### src/rtl/div_iter_pkg.sv
// div_iter shared definitions: result-ready codes,
// DIV/DIVU function codes and FSM state encodings.
package div_iter_pkg;

  localparam logic DivResultReady    = 1'b1;
  localparam logic DivResultNotReady = 1'b0;

  localparam logic [5:0] DIV_CONTROL  = 6'h1a;
  localparam logic [5:0] DIVU_CONTROL = 6'h1b;

  typedef enum logic [1:0] {
    DivFree   = 2'b00,
    DivByZero = 2'b01,
    DivOn     = 2'b10,
    DivEnd    = 2'b11
  } div_state_e;

endpackage

### src/rtl/div_iter_if.sv
// div handshake bundle between the hazard unit (master)
// and the iterative divider (slave).
interface div_iter_if #(
  parameter int WIDTH = 32
);

  logic               start_i;
  logic               annul_i;
  logic               signed_div_i;
  logic [WIDTH-1:0]   opdata1_i;
  logic [WIDTH-1:0]   opdata2_i;
  logic [2*WIDTH-1:0] result_o;
  logic               ready_o;

  modport master (
    output start_i,
    output annul_i,
    output signed_div_i,
    output opdata1_i,
    output opdata2_i,
    input  result_o,
    input  ready_o
  );

  modport slave (
    input  start_i,
    input  annul_i,
    input  signed_div_i,
    input  opdata1_i,
    input  opdata2_i,
    output result_o,
    output ready_o
  );

endinterface

### src/rtl/div_iter_step.sv
// One restoring-division iteration: shift in the next
// dividend bit, trial-subtract, restore on borrow.
module div_iter_step #(
  parameter int WIDTH = 32
) (
  input  logic [WIDTH-1:0] rem,
  input  logic             dvd_msb,
  input  logic [WIDTH-1:0] divisor,
  output logic [WIDTH-1:0] rem_next,
  output logic             q_bit
);

  logic [WIDTH:0] trial;
  logic [WIDTH:0] diff;

  // Trial needs one extra bit: 2*rem+1 can exceed WIDTH bits.
  always_comb begin
    trial    = {rem, dvd_msb};
    diff     = trial - {1'b0, divisor};
    q_bit    = ~diff[WIDTH];
    rem_next = q_bit ? diff[WIDTH-1:0] : trial[WIDTH-1:0];
  end

endmodule

### src/rtl/div_iter.sv
// Multi-cycle radix-2 restoring divider (DIV/DIVU) for EX,
// answering the hazard unit's div_start with a ready pulse.
module div_iter
  import div_iter_pkg::*;
#(
  parameter int WIDTH = 32
) (
  input logic     clk,
  input logic     rst,
  div_iter_if.slave bus
);

  localparam int CW = $clog2(WIDTH);

  div_state_e state, state_n;

  logic [WIDTH-1:0] rem;
  logic [WIDTH-1:0] dvd;
  logic [WIDTH-1:0] dvs;
  logic [CW-1:0]    cnt;
  logic             sign_q;
  logic             sign_r;

  logic             s1, s2, abort, last;
  logic [WIDTH-1:0] abs1, abs2;
  logic [WIDTH-1:0] rem_n, q_full;
  logic [WIDTH-1:0] quo_fix, rem_fix;
  logic             q_bit;

  div_iter_step #(.WIDTH(WIDTH)) u_step (
    .rem      (rem),
    .dvd_msb  (dvd[WIDTH-1]),
    .divisor  (dvs),
    .rem_next (rem_n),
    .q_bit    (q_bit)
  );

  // Operand magnitudes, sign fix-up and abort decode.
  always_comb begin
    s1      = bus.signed_div_i & bus.opdata1_i[WIDTH-1];
    s2      = bus.signed_div_i & bus.opdata2_i[WIDTH-1];
    abs1    = s1 ? -bus.opdata1_i : bus.opdata1_i;
    abs2    = s2 ? -bus.opdata2_i : bus.opdata2_i;
    abort   = bus.annul_i | ~bus.start_i;
    last    = (cnt == CW'(WIDTH - 1));
    q_full  = {dvd[WIDTH-2:0], q_bit};
    quo_fix = sign_q ? -q_full : q_full;
    rem_fix = sign_r ? -rem_n : rem_n;
  end

  // State register.
  always_ff @(posedge clk or posedge rst) begin
    if (rst) state <= DivFree;
    else     state <= state_n;
  end

  // Next-state logic; annul wins over start everywhere.
  always_comb begin
    state_n = state;
    unique case (state)
      DivFree: begin
        if (bus.start_i && !bus.annul_i)
          state_n = (bus.opdata2_i == '0) ? DivByZero : DivOn;
      end
      DivByZero: state_n = abort ? DivFree : DivEnd;
      DivOn: begin
        if (abort)     state_n = DivFree;
        else if (last) state_n = DivEnd;
      end
      DivEnd:  state_n = DivFree;
      default: state_n = DivFree;
    endcase
  end

  // Datapath, registered result and one-cycle ready pulse.
  always_ff @(posedge clk or posedge rst) begin
    if (rst) begin
      rem          <= '0;
      dvd          <= '0;
      dvs          <= '0;
      cnt          <= '0;
      sign_q       <= 1'b0;
      sign_r       <= 1'b0;
      bus.result_o <= '0;
      bus.ready_o  <= DivResultNotReady;
    end else begin
      bus.ready_o <= DivResultNotReady;
      unique case (state)
        DivFree: begin
          if (state_n == DivOn) begin
            dvd    <= abs1;
            dvs    <= abs2;
            rem    <= '0;
            cnt    <= '0;
            sign_q <= s1 ^ s2;
            sign_r <= s1;
          end
        end
        DivByZero: begin
          if (state_n == DivEnd) begin
            bus.result_o <= '0;
            bus.ready_o  <= DivResultReady;
          end
        end
        DivOn: begin
          if (state_n != DivFree) begin
            rem <= rem_n;
            dvd <= q_full;
            cnt <= cnt + CW'(1);
          end
          if (state_n == DivEnd) begin
            bus.result_o <= {rem_fix, quo_fix};
            bus.ready_o  <= DivResultReady;
          end
        end
        default: ;
      endcase
    end
  end

endmodule

### src/flat_wrapper.sv
// flat-port wrapper written by rule: the top's interface ports become plain ports
module div_iter_flat import div_iter_pkg::*;
#(
  parameter int WIDTH = 32
)
  (clk, rst, bus_start_i, bus_annul_i, bus_signed_div_i, bus_opdata1_i, bus_opdata2_i, bus_result_o, bus_ready_o);
  div_iter_if #(.WIDTH(WIDTH)) bus_i ();
  input logic clk;
  input logic rst;
  input wire logic [$bits(bus_i.start_i)-1:0] bus_start_i;
  input wire logic [$bits(bus_i.annul_i)-1:0] bus_annul_i;
  input wire logic [$bits(bus_i.signed_div_i)-1:0] bus_signed_div_i;
  input wire logic [$bits(bus_i.opdata1_i)-1:0] bus_opdata1_i;
  input wire logic [$bits(bus_i.opdata2_i)-1:0] bus_opdata2_i;
  output wire logic [$bits(bus_i.result_o)-1:0] bus_result_o;
  output wire logic [$bits(bus_i.ready_o)-1:0] bus_ready_o;
  assign bus_i.start_i = bus_start_i;
  assign bus_i.annul_i = bus_annul_i;
  assign bus_i.signed_div_i = bus_signed_div_i;
  assign bus_i.opdata1_i = bus_opdata1_i;
  assign bus_i.opdata2_i = bus_opdata2_i;
  assign bus_result_o = bus_i.result_o;
  assign bus_ready_o = bus_i.ready_o;
  div_iter #(.WIDTH(WIDTH)) u_core (.clk(clk), .rst(rst), .bus(bus_i));
endmodule
### config.mk
export PLATFORM = asap7
export DESIGN_NAME = div_iter_flat
export DESIGN_NICKNAME = d
export VERILOG_FILES = /design/src/rtl/div_iter_pkg.sv /design/src/rtl/div_iter_if.sv /design/src/rtl/div_iter_step.sv /design/src/rtl/div_iter.sv /design/src/flat_wrapper.sv
export SDC_FILE = /design/constraint.sdc
export NUM_CORES = 1
export LEC_CHECK = 0
export ABC_AREA = 1
export BUFFER_PORTS_ARGS = -buffer_cell BUFx2_ASAP7_75t_R
export CORE_UTILIZATION = 60
export CORNER = TC
export CTS_BUF_LIST = BUFx16f_ASAP7_75t_R
export DETAILED_ROUTE_END_ITERATION = 10
export PLACE_DENSITY_LB_ADDON = 0.15
export SLEW_MARGIN = 20
export SYNTH_ARGS = -nofsm -noshare
export SYNTH_HDL_FRONTEND = slang
export SYNTH_SLANG_ARGS = --single-unit
### constraint.sdc
# times in ps, capacitances in fF
create_clock -name clk -period 610 [get_ports clk]
set_input_delay 122 -clock clk [delete_from_list [all_inputs] [get_ports clk]]
set_output_delay 122 -clock clk [all_outputs]
set_load 0.5 [all_outputs]
# Word-level counts from Yosys, hierarchy flattened
# Cells that the tools add are included.
word_totals:
  reg_bits: 170
  input_bits: 69
  elab_cells: 67
  output_inout_bits: 65
op_classes:
  n_mux: 25
  n_bitwise: 6
  n_eq_ne: 10
  reduce_logical: 11
  addsub: 6
ops:
  columns: ["operator", "n"]
  rows:
  - ["$mux W32", 9]
  - ["$mux W64", 2]
  - ["$neg A32 Y32", 4]
  - ["$pmux W32 S2", 2]
  - ["$pmux W64 S2", 1]
  - ["$sub A33 B32 Y33", 1]
  - ["$logic_not A32 Y1", 1]
  - ["$mux W2", 5]
  - ["$mux W5", 2]
  - ["$pmux W5 S2", 1]
  - ["$eq A2 B2 Y1 const B", 4]
  - ["$ne A2 B1 Y1 const B", 4]
  - ["$pmux W2 S4", 1]
  - ["$reduce_and A3 Y1", 2]
  - ["$reduce_bool A2 Y1", 3]
  - ["$add A5 B1 Y5 const B", 1]
  - ["$eq A5 B5 Y1 const B", 1]
  - ["$and A1 B1 Y1", 2]
  - ["$eq A2 B1 Y1 const B", 1]
  - ["$logic_not A2 Y1", 1]
  - ["$mux W1", 2]
  - ["$not A1 Y1", 2]
  - ["$reduce_and A2 Y1", 1]
  - ["$reduce_or A2 Y1", 1]
  - ["4 further kinds", 4]

# Depth between registers and ports, before layout
# Gate-level depths: netlist (run 1).
depth:
  depth_word: 7
  mapped_depth: 23
  depth_no_buf: 21

# Modules after synthesis
# From an unflattened synthesis (run 1), not the netlist that was laid out.
hier_totals:
  cells_unflattened: 2081
  hier_area_um2: 245.308
by_module_without_submodules:
  columns: ["mod", "seq_area_each_um2", "area_per_inst_um2", "cells_per_inst", "n_inst"]
  rows:
  - ["div_iter", 64.444, 187.688, 1511, 1]
  - ["div_iter_step", 0.000, 57.620, 570, 1]

# Least setup slack after synthesis (run 1)
# Ideal clock, no wire load.
synth_timing:
  path_type: "input to register"
  start: "in bus_opdata2_i[4]"
  end: "reg u_core.dvd[5]"
  arrival_ps: 536.5
  slack_ps: 48.9
  n_path_buf: 2
  required_ps: 585.4
  stages: 15
  setup_time_ps: 24.6
  cell_sequence: "OR5x1 NOR2x1 NAND2x1 OR3x1 NOR2x1 AND2x2 NAND2x1 NOR2x1 AND3x2 NAND3x1 AOI21x1 BUFx2 BUFx2 OAI21x1 OAI21x1"
synth_via:
  elab_chain_len: 7
  elab_cells_between_ends: 9
  cone_classes: "3 x eq/ne; 3 x mux; 3 x reduce/logical"
synth_lines:
  columns: ["item", "line", "text"]
  rows:
  - ["start: declaration", "flat_wrapper.sv:14", "input wire logic [$bits(bus_i.opdata2_i)-1:0] bus_opdata2_i;"]
  - ["$logic_not A32 Y1 *", "div_iter.sv:63", "state_n = (bus.opdata2_i == '0) ? DivByZero : DivOn;"]
  - ["$mux W2 *", "div_iter.sv:63", null]
  - ["$mux W2 *", "div_iter.sv:62", "if (bus.start_i && !bus.annul_i)"]
  - ["$pmux W2 S4 *", "div_iter.sv:60", "unique case (state)"]
  - ["$eq A2 B2 Y1 / $reduce_bool A2 Y1 (equally long branches)", "div_iter.sv:90, div_iter.sv:106", null]
  - ["$ne A2 B1 Y1 (no source line)", null, null]
  - ["$reduce_and A3 Y1 (no source line) *", null, null]
  - ["end signal: assignment", "div_iter.sv:91", "dvd <= abs1;"]
  - ["end signal: assignment", "div_iter.sv:108", "dvd <= q_full;"]
  - ["end: declaration", "div_iter.sv:18", "logic [WIDTH-1:0] dvd;"]
# Every way passes the cells marked *; elsewhere a longest branch is shown, timed or not.
# A chain may end at the register's enable or synchronous reset.

# Worst setup path after layout (run 1)
layout_timing:
  start: "reg u_core.rem[0]"
  end: "reg, netlist name u_core.bus.result_o[53]"
layout_via:
  elab_chain_len: 6
layout_lines:
  columns: ["item", "line", "text"]
  rows:
  - ["start: declaration", "div_iter.sv:17", "logic [WIDTH-1:0] rem;"]
  - ["start signal: assignment", "div_iter.sv:107", "rem <= rem_n;"]
  - ["$sub A33 B32 Y33", "div_iter_step.sv:19", "diff = trial - {1'b0, divisor};"]
  - ["$mux W32 *", "div_iter_step.sv:21", "rem_next = q_bit ? diff[WIDTH-1:0] : trial[WIDTH-1:0];"]
  - ["$neg A32 Y32", "div_iter.sv:48", "rem_fix = sign_r ? -rem_n : rem_n;"]
  - ["$mux W32 *", "div_iter.sv:48", null]
  - ["$mux W64 *", "div_iter.sv:111", "if (state_n == DivEnd) begin"]
  - ["$pmux W64 S2 *", "div_iter.sv:88", "unique case (state)"]
# Every way passes the cells marked *; elsewhere a longest branch is shown, timed or not. The select of a mux whose other input is x is not followed.

==> flow_summary.yaml, run 1 <==
global_routing:
  grt_pass1_vias: 15741
  track_usage_pct: 14.1
  grt_pass1_wl_mm: 8.17
  grt_max_degree: 105
  grt_overflow: 0
timing:
  setup_viol: 0
  period_share_pct: 96.3
  fin_ws_ps: 22.3
  finalMaxSlewViolations: 0
  fmax_mhz: 1700
  worst_slew_pin_slew_ps: 205
  fin_tns_setup_ps: 0
  hold_violations: 0
  min_period_ps: 588
  rsz0062_at_grt: "no"
  maxSlewHeadroom_pct: 36.0
  clock_skew_ps: 7.63
floorplanning:
  die_w_um: 21.4
  die_y_um: 21.4
  rows: 71
  start_util_pct: 60.8
  die_area_um2: 457
  ios: 134
  core_um2: 371
critical_path:
  start_kind: "register"
  rr_worst_depth: 19
  ff2ff_setup_slack_ps: 22
  crit_chain: "FAx1 -> INVx1 -> NOR2x1 -> OAI21x1 -> OAI21x1 -> NAND2x1 -> AOI21x1 -> OAI21x1 -> BUFx6f -> NAND2x2 -> NAND2x1 -> NAND2x1 -> NOR2x1 -> NAND2x2 -> INVx2 -> AO21x1 -> NAND2x1 -> XNOR2x2 -> OAI21x1"
  slowest_delay_ps: 86
  cp_num_buf_inv: 3
  critical_path_class: "register to register"
  cp_slowest_cell: "DFFASRHQNx1"
  crit_fanout: 24
  required_ps: 644
  reg2reg_from: "u_core.rem[0]$_DFFE_PP0P_"
  critPathArrivalTime_ps: 622
  r2r-end: "u_core.bus.result_o[53]$_DFFE_PP0P_"
  end_kind: "register"
  cpLargestDelayFamily: "simple AND/OR/NAND/NOR gates"
synthesis:
  synth.cell_area_um2: 225
  synth_top_area_share_pct: 28.6
  synthFlopType: "DFFASRHQNx1"
  yosysMostFrequentCell: "INVx1"
  synth_cell_type_count: 51
  synth_area_leader_cell: "DFFASRHQNx1"
  syn_inst: 1814
  yosys_warnings: 1
  ys_seq_area_share_pct: 28.6
  syn_area_per_cell_um2: 0.124
  ys_seq_elements: 170
  ys_top_cells_by_count: "263 x INVx1, 205 x NOR2x1, 176 x OAI21x1"
  async_reset_ff_share_pct: 100
  synth_area_leaders: "DFFASRHQNx1 29%, OAI21x1 9.1%, NOR2x1 8.0%"
clock_network:
  clock_latency_ps: 63
  cts.sinks: 170
  cts_buffers: 17
  cts_resized: 0
  path_clk_slew_ps: 13
  cts_root_buf: "BUFx16f"
  postCtsHoldBufs: 0
  htree_levels: 4
  cts.path.max_buffers: 2
  cts_tree: "built"
  cts_setup_buffers: 0
pwr:
  p_per_area_nw_per_um2: 7840
  vdd_drop_max_v: 0.00321
  leakagePower_uw: 0.187
layout:
  syn_to_final_growth_pct: 11.9
  fin_nets: 2178
  drive_above_1_share_pct: 24.6
  antenna_cells: 0
  fillers: 2094
min_path:
  min_path_cells: 1
  hp-class: "register to register"
  holdCritStartpoint: "u_core.bus.result_o[45]$_DFFE_PP0P_"
  whs_endpoint: "u_core.bus.result_o[45]$_DFFE_PP0P_"
place:
  io_buffers: 133
  hpwl_mm: 4.17
  dpl_worst_slack_ps: 11.3
  gp_congestion: 0.623
routing:
  drtIter0Drc: 348
  vias_per_cell: 7.49
  via_count: 16945
  drc: 0
  ant_nets: 0
  wl_per_cell_um: 2.33
  firstDrtPassIters: 4
  totalWireLength_mm: 5.28
run_status:
  status: "finished, final reports clean"
run:
  drv_cap: 0
metal layers:
layer	wire [um]	track usage, %	vias to the layer above
M1	-	-	6298
M2	1750	30.3	9390
M3	2840	31.5	1100
M4	559	3.45	153
M5	127	2.75	2
M6	0	0	2
M7	4	0	-
layout by cell type (no fill, tap or decap), types with 3 or more instances in the layout:
cell,Yosys,layout
INVx1,263,261
NOR2x1,205,205
OAI21x1,176,176
DFFASRHQNx1,170,170
TIEHIx1,1,170
NAND2x1,167,167
AO21x1,133,133
BUFx2,52,133
AOI21x1,112,112
XOR2x2,106,106
AND2x2,81,81
AND3x1,47,47
OAI22x1,41,41
BUFx3,14,38
XNOR2x2,33,33
OA21x2,33,33
AO22x1,28,28
OR3x1,24,24
NOR2x2,19,19
NAND3x1,18,18
BUFx16f,1,17
INVx2,4,14
AO32x1,14,14
NAND2x2,12,12
AND4x1,9,9
BUFx6f,5,9
INVx4,1,5
XOR2x1,5,5
NOR3x1,4,4
AO21x2,4,4
INVx3,2,3
NAND3x2,3,3
OR4x1,3,3
area by class of cell:
class / count / area (um2) / share of cell area, %
Clock buffer: 17 / 5.45 / 2.16
Timing Repair Buffer: 182 / 15.0 / 5.94
Clock inverter: 15 / 1.28 / 0.509
Tap cell: 142 / 4.14 / 1.64
Sequential cell: 170 / 64.4 / 25.6
Tie cell: 170 / 7.44 / 2.95
Inverter: 270 / 12.0 / 4.78
Multi-Input combinational cell: 1297 / 142 / 56.5
state kept, by name, summed over array words and instances, names as in the netlist:
register             count
u_core.rem              32
u_core.state             2
u_core.sign_r            1
u_core.bus.ready_o       1
u_core.sign_q            1
u_core.dvs              32
u_core.dvd              32
u_core.cnt               5
u_core.bus.result_o     64
worst max-delay path by stage:
stage	slack (ps)	cells after the start	start	end
after floorplan	25	1	rst	u_core.bus.ready_o$_DFF_PP0_
after global placement	23	15	bus_opdata2_i[3]	u_core.dvd[31]$_DFFE_PP0P_
after detailed placement	11	16	bus_opdata2_i[3]	u_core.dvs[29]$_DFFE_PP0P_
after CTS	34	18	u_core.rem[22]$_DFFE_PP0P_	u_core.bus.result_o[53]$_DFFE_PP0P_
after global routing	7	19	u_core.rem[0]$_DFFE_PP0P_	u_core.bus.result_o[62]$_DFFE_PP0P_
final	22	19	u_core.rem[0]$_DFFE_PP0P_	u_core.bus.result_o[53]$_DFFE_PP0P_
logic make-up after synthesis:
| family | share of synthesized area [%] |
|---|---|
| buffers and inverters | 8.24 |
| adders and majority gates | 0.0906 |
| xor gates and xnor gates | 10.4 |
| DFF | 28.6 |
| AOI/OAI and AO/OA | 27.3 |
| other | 0.0194 |
| and+or+nand+nor | 25.3 |
power breakdown:
part           total (uW)  internal [uW]  switching (uW)
combinational        1230            504             721
sequential            404            328            75.8
clock                 348            199             149
total                1980           1030             946
metrics by stage:
step | cell area [um2] | util [%] | power, uW | std cells | hold slack [ps]
6_report | 252 | 68.0 | 1980 | 2263 | 58.4
5_1_grt | 252 | 68.0 | 2040 | 2263 | 58.7
4_1_cts | 251 | 67.8 | 1970 | 2260 | 57.9
3_5_place_dp | 245 | 66.0 | 1620 | 2228 | 58.1
3_3_place_gp | 245 | 66.0 | 1610 | 2228 | 56.6
2_1_floorplan | 233 | - | 1450 | 1983 | 54.9
(Power assumes the default switching activity.)
==> run 2: changes to the inputs <==
--- a/config.mk
+++ b/config.mk
@@ -9,3 +9,3 @@
 export BUFFER_PORTS_ARGS = -buffer_cell BUFx2_ASAP7_75t_R
-export CORE_UTILIZATION = 60
+export CORE_UTILIZATION = 45
 export CORNER = TC
--- a/constraint.sdc
+++ b/constraint.sdc
@@ -4,2 +4,2 @@
 set_output_delay 122 -clock clk [all_outputs]
-set_load 0.5 [all_outputs]
+set_load 1 [all_outputs]
==> flow_summary.yaml, run 2 (synthesized netlist as in run 1, its figures left out) <==
layout:
  multi_input_area_um2: 142
  seq_area_um2: 64.4
  antenna_cells: 0
  largest_reg_flops: 64
  mostFrequentLayoutCells: "260 x INVx1, 205 x NOR2x1, 176 x OAI21x1, 170 x DFFASRHQNx1, 170 x TIEHIx1"
  fillers: 2742
  final_common_cell: "INVx1"
  regMostFlops: "u_core.bus.result_o"
  fin_nets: 2175
  syn_to_final_growth_pct: 12.4
  drive_above_1_share_pct: 24.6
timing:
  hold_violations: 0
  setup_viol: 0
  clock_skew_ps: 9.04
  worst_slew_pin_slew_ps: 237
  min_period_ps: 581
  rsz0062_at_grt: "no"
  period_share_pct: 95.2
  maxSlewHeadroom_pct: 25.8
  finalMaxSlewViolations: 0
  fmax_mhz: 1720
  fin_tns_setup_ps: 0
critical_path:
  critical_path_class: "register to register"
  crit_fanout: 24
  end_kind: "register"
  r2r-end: "u_core.bus.result_o[53]$_DFFE_PP0P_"
  cp_num_buf_inv: 4
  start_kind: "register"
  cp_slowest_cell: "DFFASRHQNx1"
  cpLargestDelayFamily: "simple AND/OR/NAND/NOR gates"
  reg2reg_from: "u_core.dvd[31]$_DFFE_PP0P_"
  rr_worst_depth: 21
  crit_chain: "INVx1 -> NOR2x1 -> FAx1 -> INVx1 -> NOR2x1 -> OAI21x1 -> OAI21x1 -> NAND2x1 -> AOI21x1 -> OAI21x1 -> BUFx6f -> NAND2x2 -> NAND2x1 -> NAND2x1 -> NOR2x1 -> NAND2x2 -> INVx2 -> AO21x1 -> NAND2x1 -> XNOR2x2 -> OAI21x1"
  ff2ff_setup_slack_ps: 29
  slowest_delay_ps: 60
  critPathArrivalTime_ps: 618
  required_ps: 647
global_routing:
  grt_max_degree: 89
  grt_pass1_wl_mm: 8.47
  grt_overflow: 0
  track_usage_pct: 11.6
  grt_pass1_vias: 15013
pwr:
  vdd_drop_max_v: 0.00277
  p_per_area_nw_per_um2: 7890
  leakagePower_uw: 0.187
  p_total_uw: 2000
routing:
  wl_per_cell_um: 2.45
  via_count: 16663
  ant_nets: 0
  totalWireLength_mm: 5.60
  drtIter0Drc: 277
  m2_length_mm: 2.17
  firstDrtPassIters: 4
  drc: 0
  wl_m3_mm: 2.86
  wl_m4_um: 441
  vias_per_cell: 7.30
clock_network:
  cts.sinks: 170
  cts_tree: "built"
  cts.path.max_buffers: 2
  cts_buffers: 17
  cts_setup_buffers: 0
  cts_root_buf: "BUFx16f"
  clock_latency_ps: 69
  cts_resized: 0
  postCtsHoldBufs: 0
  htree_levels: 4
  path_clk_slew_ps: 14
floorplanning:
  die_w_um: 24.4
  die_area_um2: 594
  rows: 82
  start_util_pct: 45.6
  core_um2: 494
  ios: 134
  die_y_um: 24.4
place:
  gp_congestion: 0.597
  io_buffers: 133
  hpwl_mm: 4.46
min_path:
  holdCritStartpoint: "u_core.cnt[4]$_DFFE_PP0P_"
  min_path_cells: 1
  hp-class: "register to register"
  whs_endpoint: "u_core.cnt[4]$_DFFE_PP0P_"
run:
  drv_cap: 0
run_status:
  status: "finished, final reports clean"
## run 2: where the power goes
| part | switching (uW) | internal (uW) |
|---|---|---|
| Clock | 159 | 204 |
| Combinational | 729 | 503 |
| Sequential | 75.8 | 328 |
| Total | 964 | 1030 |
## run 2: layout make-up
cell class | count | share of cell area [%]
Multi-Input combinational cell | 1297 | 56.2
Sequential cell | 170 | 25.4
Timing Repair Buffer | 179 | 5.85
Inverter | 270 | 4.75
Tie cell | 170 | 2.94
Clock buffer | 17 | 2.15
Tap cell | 164 | 1.89
Clock inverter | 15 | 0.794
## run 2: per-stage QoR
stage	util, %	instances	hold WS (ps)	worst slack (ps)	area (um2)
floorplan	-	1983	54.9	24.7	233
global placement	49.6	2246	56.8	25.3	245
detailed placement	49.6	2248	57.5	19.2	245
CTS	51.1	2280	57.2	34.4	253
global route	51.3	2282	58.7	4.37	253
finish	51.3	2282	57.2	29.2	253
## run 2: metal layers
metal | part of all wire, % | vias to the layer above | track usage (%)
M6 | 0.054 | 0 | 0
M3 | 51 | 830 | 24.3
M5 | 2.3 | 2 | 2.26
M2 | 39 | 9418 | 27.0
M1 | - | 6292 | -
M4 | 7.9 | 121 | 2.75
M7 | 0 | - | 0
## run 2: worst max path at each step
| stage | startpoint | end | slack [ps] | depth (start not counted) |
|---|---|---|---|---|
| detailed placement | bus_opdata2_i[3] | u_core.dvd[3]$_DFFE_PP0P_ | 19 | 15 |
| global route | u_core.dvd[31]$_DFFE_PP0P_ | u_core.bus.result_o[53]$_DFFE_PP0P_ | 4 | 21 |
| floorplan | rst | u_core.bus.ready_o$_DFF_PP0_ | 25 | 1 |
| global placement | bus_opdata2_i[3] | u_core.dvd[3]$_DFFE_PP0P_ | 25 | 15 |
| CTS | u_core.rem[22]$_DFFE_PP0P_ | u_core.bus.result_o[53]$_DFFE_PP0P_ | 34 | 18 |
| finish | u_core.dvd[31]$_DFFE_PP0P_ | u_core.bus.result_o[53]$_DFFE_PP0P_ | 29 | 21 |
==> run 3: changes to the inputs <==
CTS_BUF_LIST = BUFx4_ASAP7_75t_R BUFx8_ASAP7_75t_R   (was BUFx16f_ASAP7_75t_R)
==> flow_summary.yaml, run 3 (synthesized netlist as in run 1, its figures left out) <==
run_status:
  status: "finished, final reports clean"
timing:
  fmax_mhz: 1730
  rsz0062_at_grt: "no"
  worst_slew_pin_slew_ps: 235
  min_period_ps: 577
  fin_tns_setup_ps: 0
  setup_viol: 0
  hold_violations: 0
  finalMaxSlewViolations: 0
  clock_skew_ps: 8.10
  hold_ws_ps: 53.7
  period_share_pct: 94.6
  maxSlewHeadroom_pct: 26.5
layout:
  final_common_cell: "INVx1"
  fin_nets: 2175
  fillers: 2765
  fin_cells: 2282
  antenna_cells: 0
  mostFrequentLayoutCells: "260 x INVx1, 205 x NOR2x1, 176 x OAI21x1, 170 x DFFASRHQNx1, 170 x TIEHIx1"
  regMostFlops: "u_core.bus.result_o"
  post-route-util_pct: 50.8
  drive_above_1_share_pct: 24.6
  syn_to_final_growth_pct: 11.4
  largest_reg_flops: 64
global_routing:
  track_usage_pct: 11.6
  grt_overflow: 0
  grt_pass1_vias: 14993
  grt_pass1_wl_mm: 8.48
  grt_max_degree: 89
critical_path:
  critical_path_class: "register to register"
  end_kind: "register"
  crit_fanout: 24
  required_ps: 656
  start_kind: "register"
  critPathArrivalTime_ps: 623
routing:
  firstDrtPassIters: 6
  wl_m4_um: 452
  vias_per_cell: 7.29
  drc: 0
  wl_m3_mm: 2.85
  wl_per_cell_um: 2.45
  via_count: 16632
  ant_nets: 0
  drtIter0Drc: 268
  totalWireLength_mm: 5.59
  m2_length_mm: 2.16
clock_network:
  cts_resized: 0
  htree_levels: 4
  postCtsHoldBufs: 0
  cts_tree: "built"
  path_clk_slew_ps: 20
  clock_latency_ps: 73
  cts_setup_buffers: 0
  cts.sinks: 170
  cts_buffers: 17
  cts.path.max_buffers: 2
  cts_root_buf: "BUFx8"
run:
  drv_cap: 0
floorplanning:
  die_area_um2: 594
  die_w_um: 24.4
  ios: 134
  core_um2: 494
  start_util_pct: 45.6
  die_y_um: 24.4
  rows: 82
pwr:
  clkPwrFrac_pct: 13.4
  p_per_area_nw_per_um2: 7520
  swShare_pct: 50.1
  p_int_uw: 941
  combinationalPowerShare_pct: 65.3
  sequentialPowerShare_pct: 21.3
  leakagePower_uw: 0.182
  switchingPower_uw: 945
  vdd_drop_max_v: 0.00252
min_path:
  hp-class: "primary input to async pin"
place:
  dpl.cell_count: 2248
  gp_congestion: 0.597
  io_buffers: 133
  hpwl_mm: 4.46
run 3: cell count changes in the layout (fill, tap and decap cells not counted), sizes merged:
cell,before,now
INV,282,281
BUF,196,197
run 3: cell type report:
type	instances	area (um2)	area share [%]
flip-flops and latches	170	64.4	25.7
clock inverters	14	1.95	0.779
multi-input cells	1297	142	56.7
tie cells	170	7.44	2.96
clock buffers	18	3.15	1.25
well taps	164	4.78	1.91
inverters	270	12.0	4.80
repair buffers	179	14.8	5.91
run 3: metal layers:
metal  vias to the layer above  share of wire, %  track usage, %
M1                        6293                 -               -
M2                        9367                39            27.1
M3                         857                51            24.3
M4                         115               8.1            2.77
M5                           0               2.3            2.30
M6                           0                 0               0
M7                           -                 0               0
run 3: final timing paths:
| kind | start | end | slack [ps] | cells past startpoint |
|---|---|---|---|---|
| worst min register to register | u_core.cnt[4]$_DFFE_PP0P_ | u_core.cnt[4]$_DFFE_PP0P_ | 57 | 1 |
| worst min-delay path | rst | u_core.bus.result_o[24]$_DFFE_PP0P_ | 54 | 2 |
| worst max-delay path | u_core.dvd[31]$_DFFE_PP0P_ | u_core.bus.result_o[53]$_DFFE_PP0P_ | 33 | 21 |
| worst max register to register | u_core.dvd[31]$_DFFE_PP0P_ | u_core.bus.result_o[53]$_DFFE_PP0P_ | 33 | 21 |
| max in group asynchronous | rst | u_core.bus.result_o[44]$_DFFE_PP0P_ | 396 | 5 |
| min in group clk | u_core.cnt[4]$_DFFE_PP0P_ | u_core.cnt[4]$_DFFE_PP0P_ | 57 | 1 |
run 3: stage by stage:
stage                     total power [uW]  setup slack, ps  cell area [um2]
final                                 1890             33.0              251
after global routing                  1960             3.59              251
after CTS                             1890             36.9              250
after detailed placement              1640             19.2              245
after global placement                1630             25.3              245
after floorplan                       1460             24.7              233
run 3: worst max-delay path: stages (launching register included):
cell	delay, ps
DFFASRHQNx1	61
INVx1	21
NOR2x1	17
FAx1	35
INVx1	24
NOR2x1	17
OAI21x1	15
OAI21x1	29
NAND2x1	16
AOI21x1	19
OAI21x1	14
BUFx6f	35
NAND2x2	44
NAND2x1	16
NAND2x1	22
NOR2x1	25
NAND2x2	22
INVx2	15
AO21x1	30
NAND2x1	17
XNOR2x2	37
OAI21x1	11
run 3: power by group through the flow:
stage | sequential [uW] | clock (uW) | combinational (uW)
finish | 402 | 252 | 1230
global route | 407 | 268 | 1290
detailed placement | 409 | 0 | 1230
global placement | 408 | 0 | 1220
CTS | 402 | 256 | 1230
floorplan | 390 | 0 | 1070
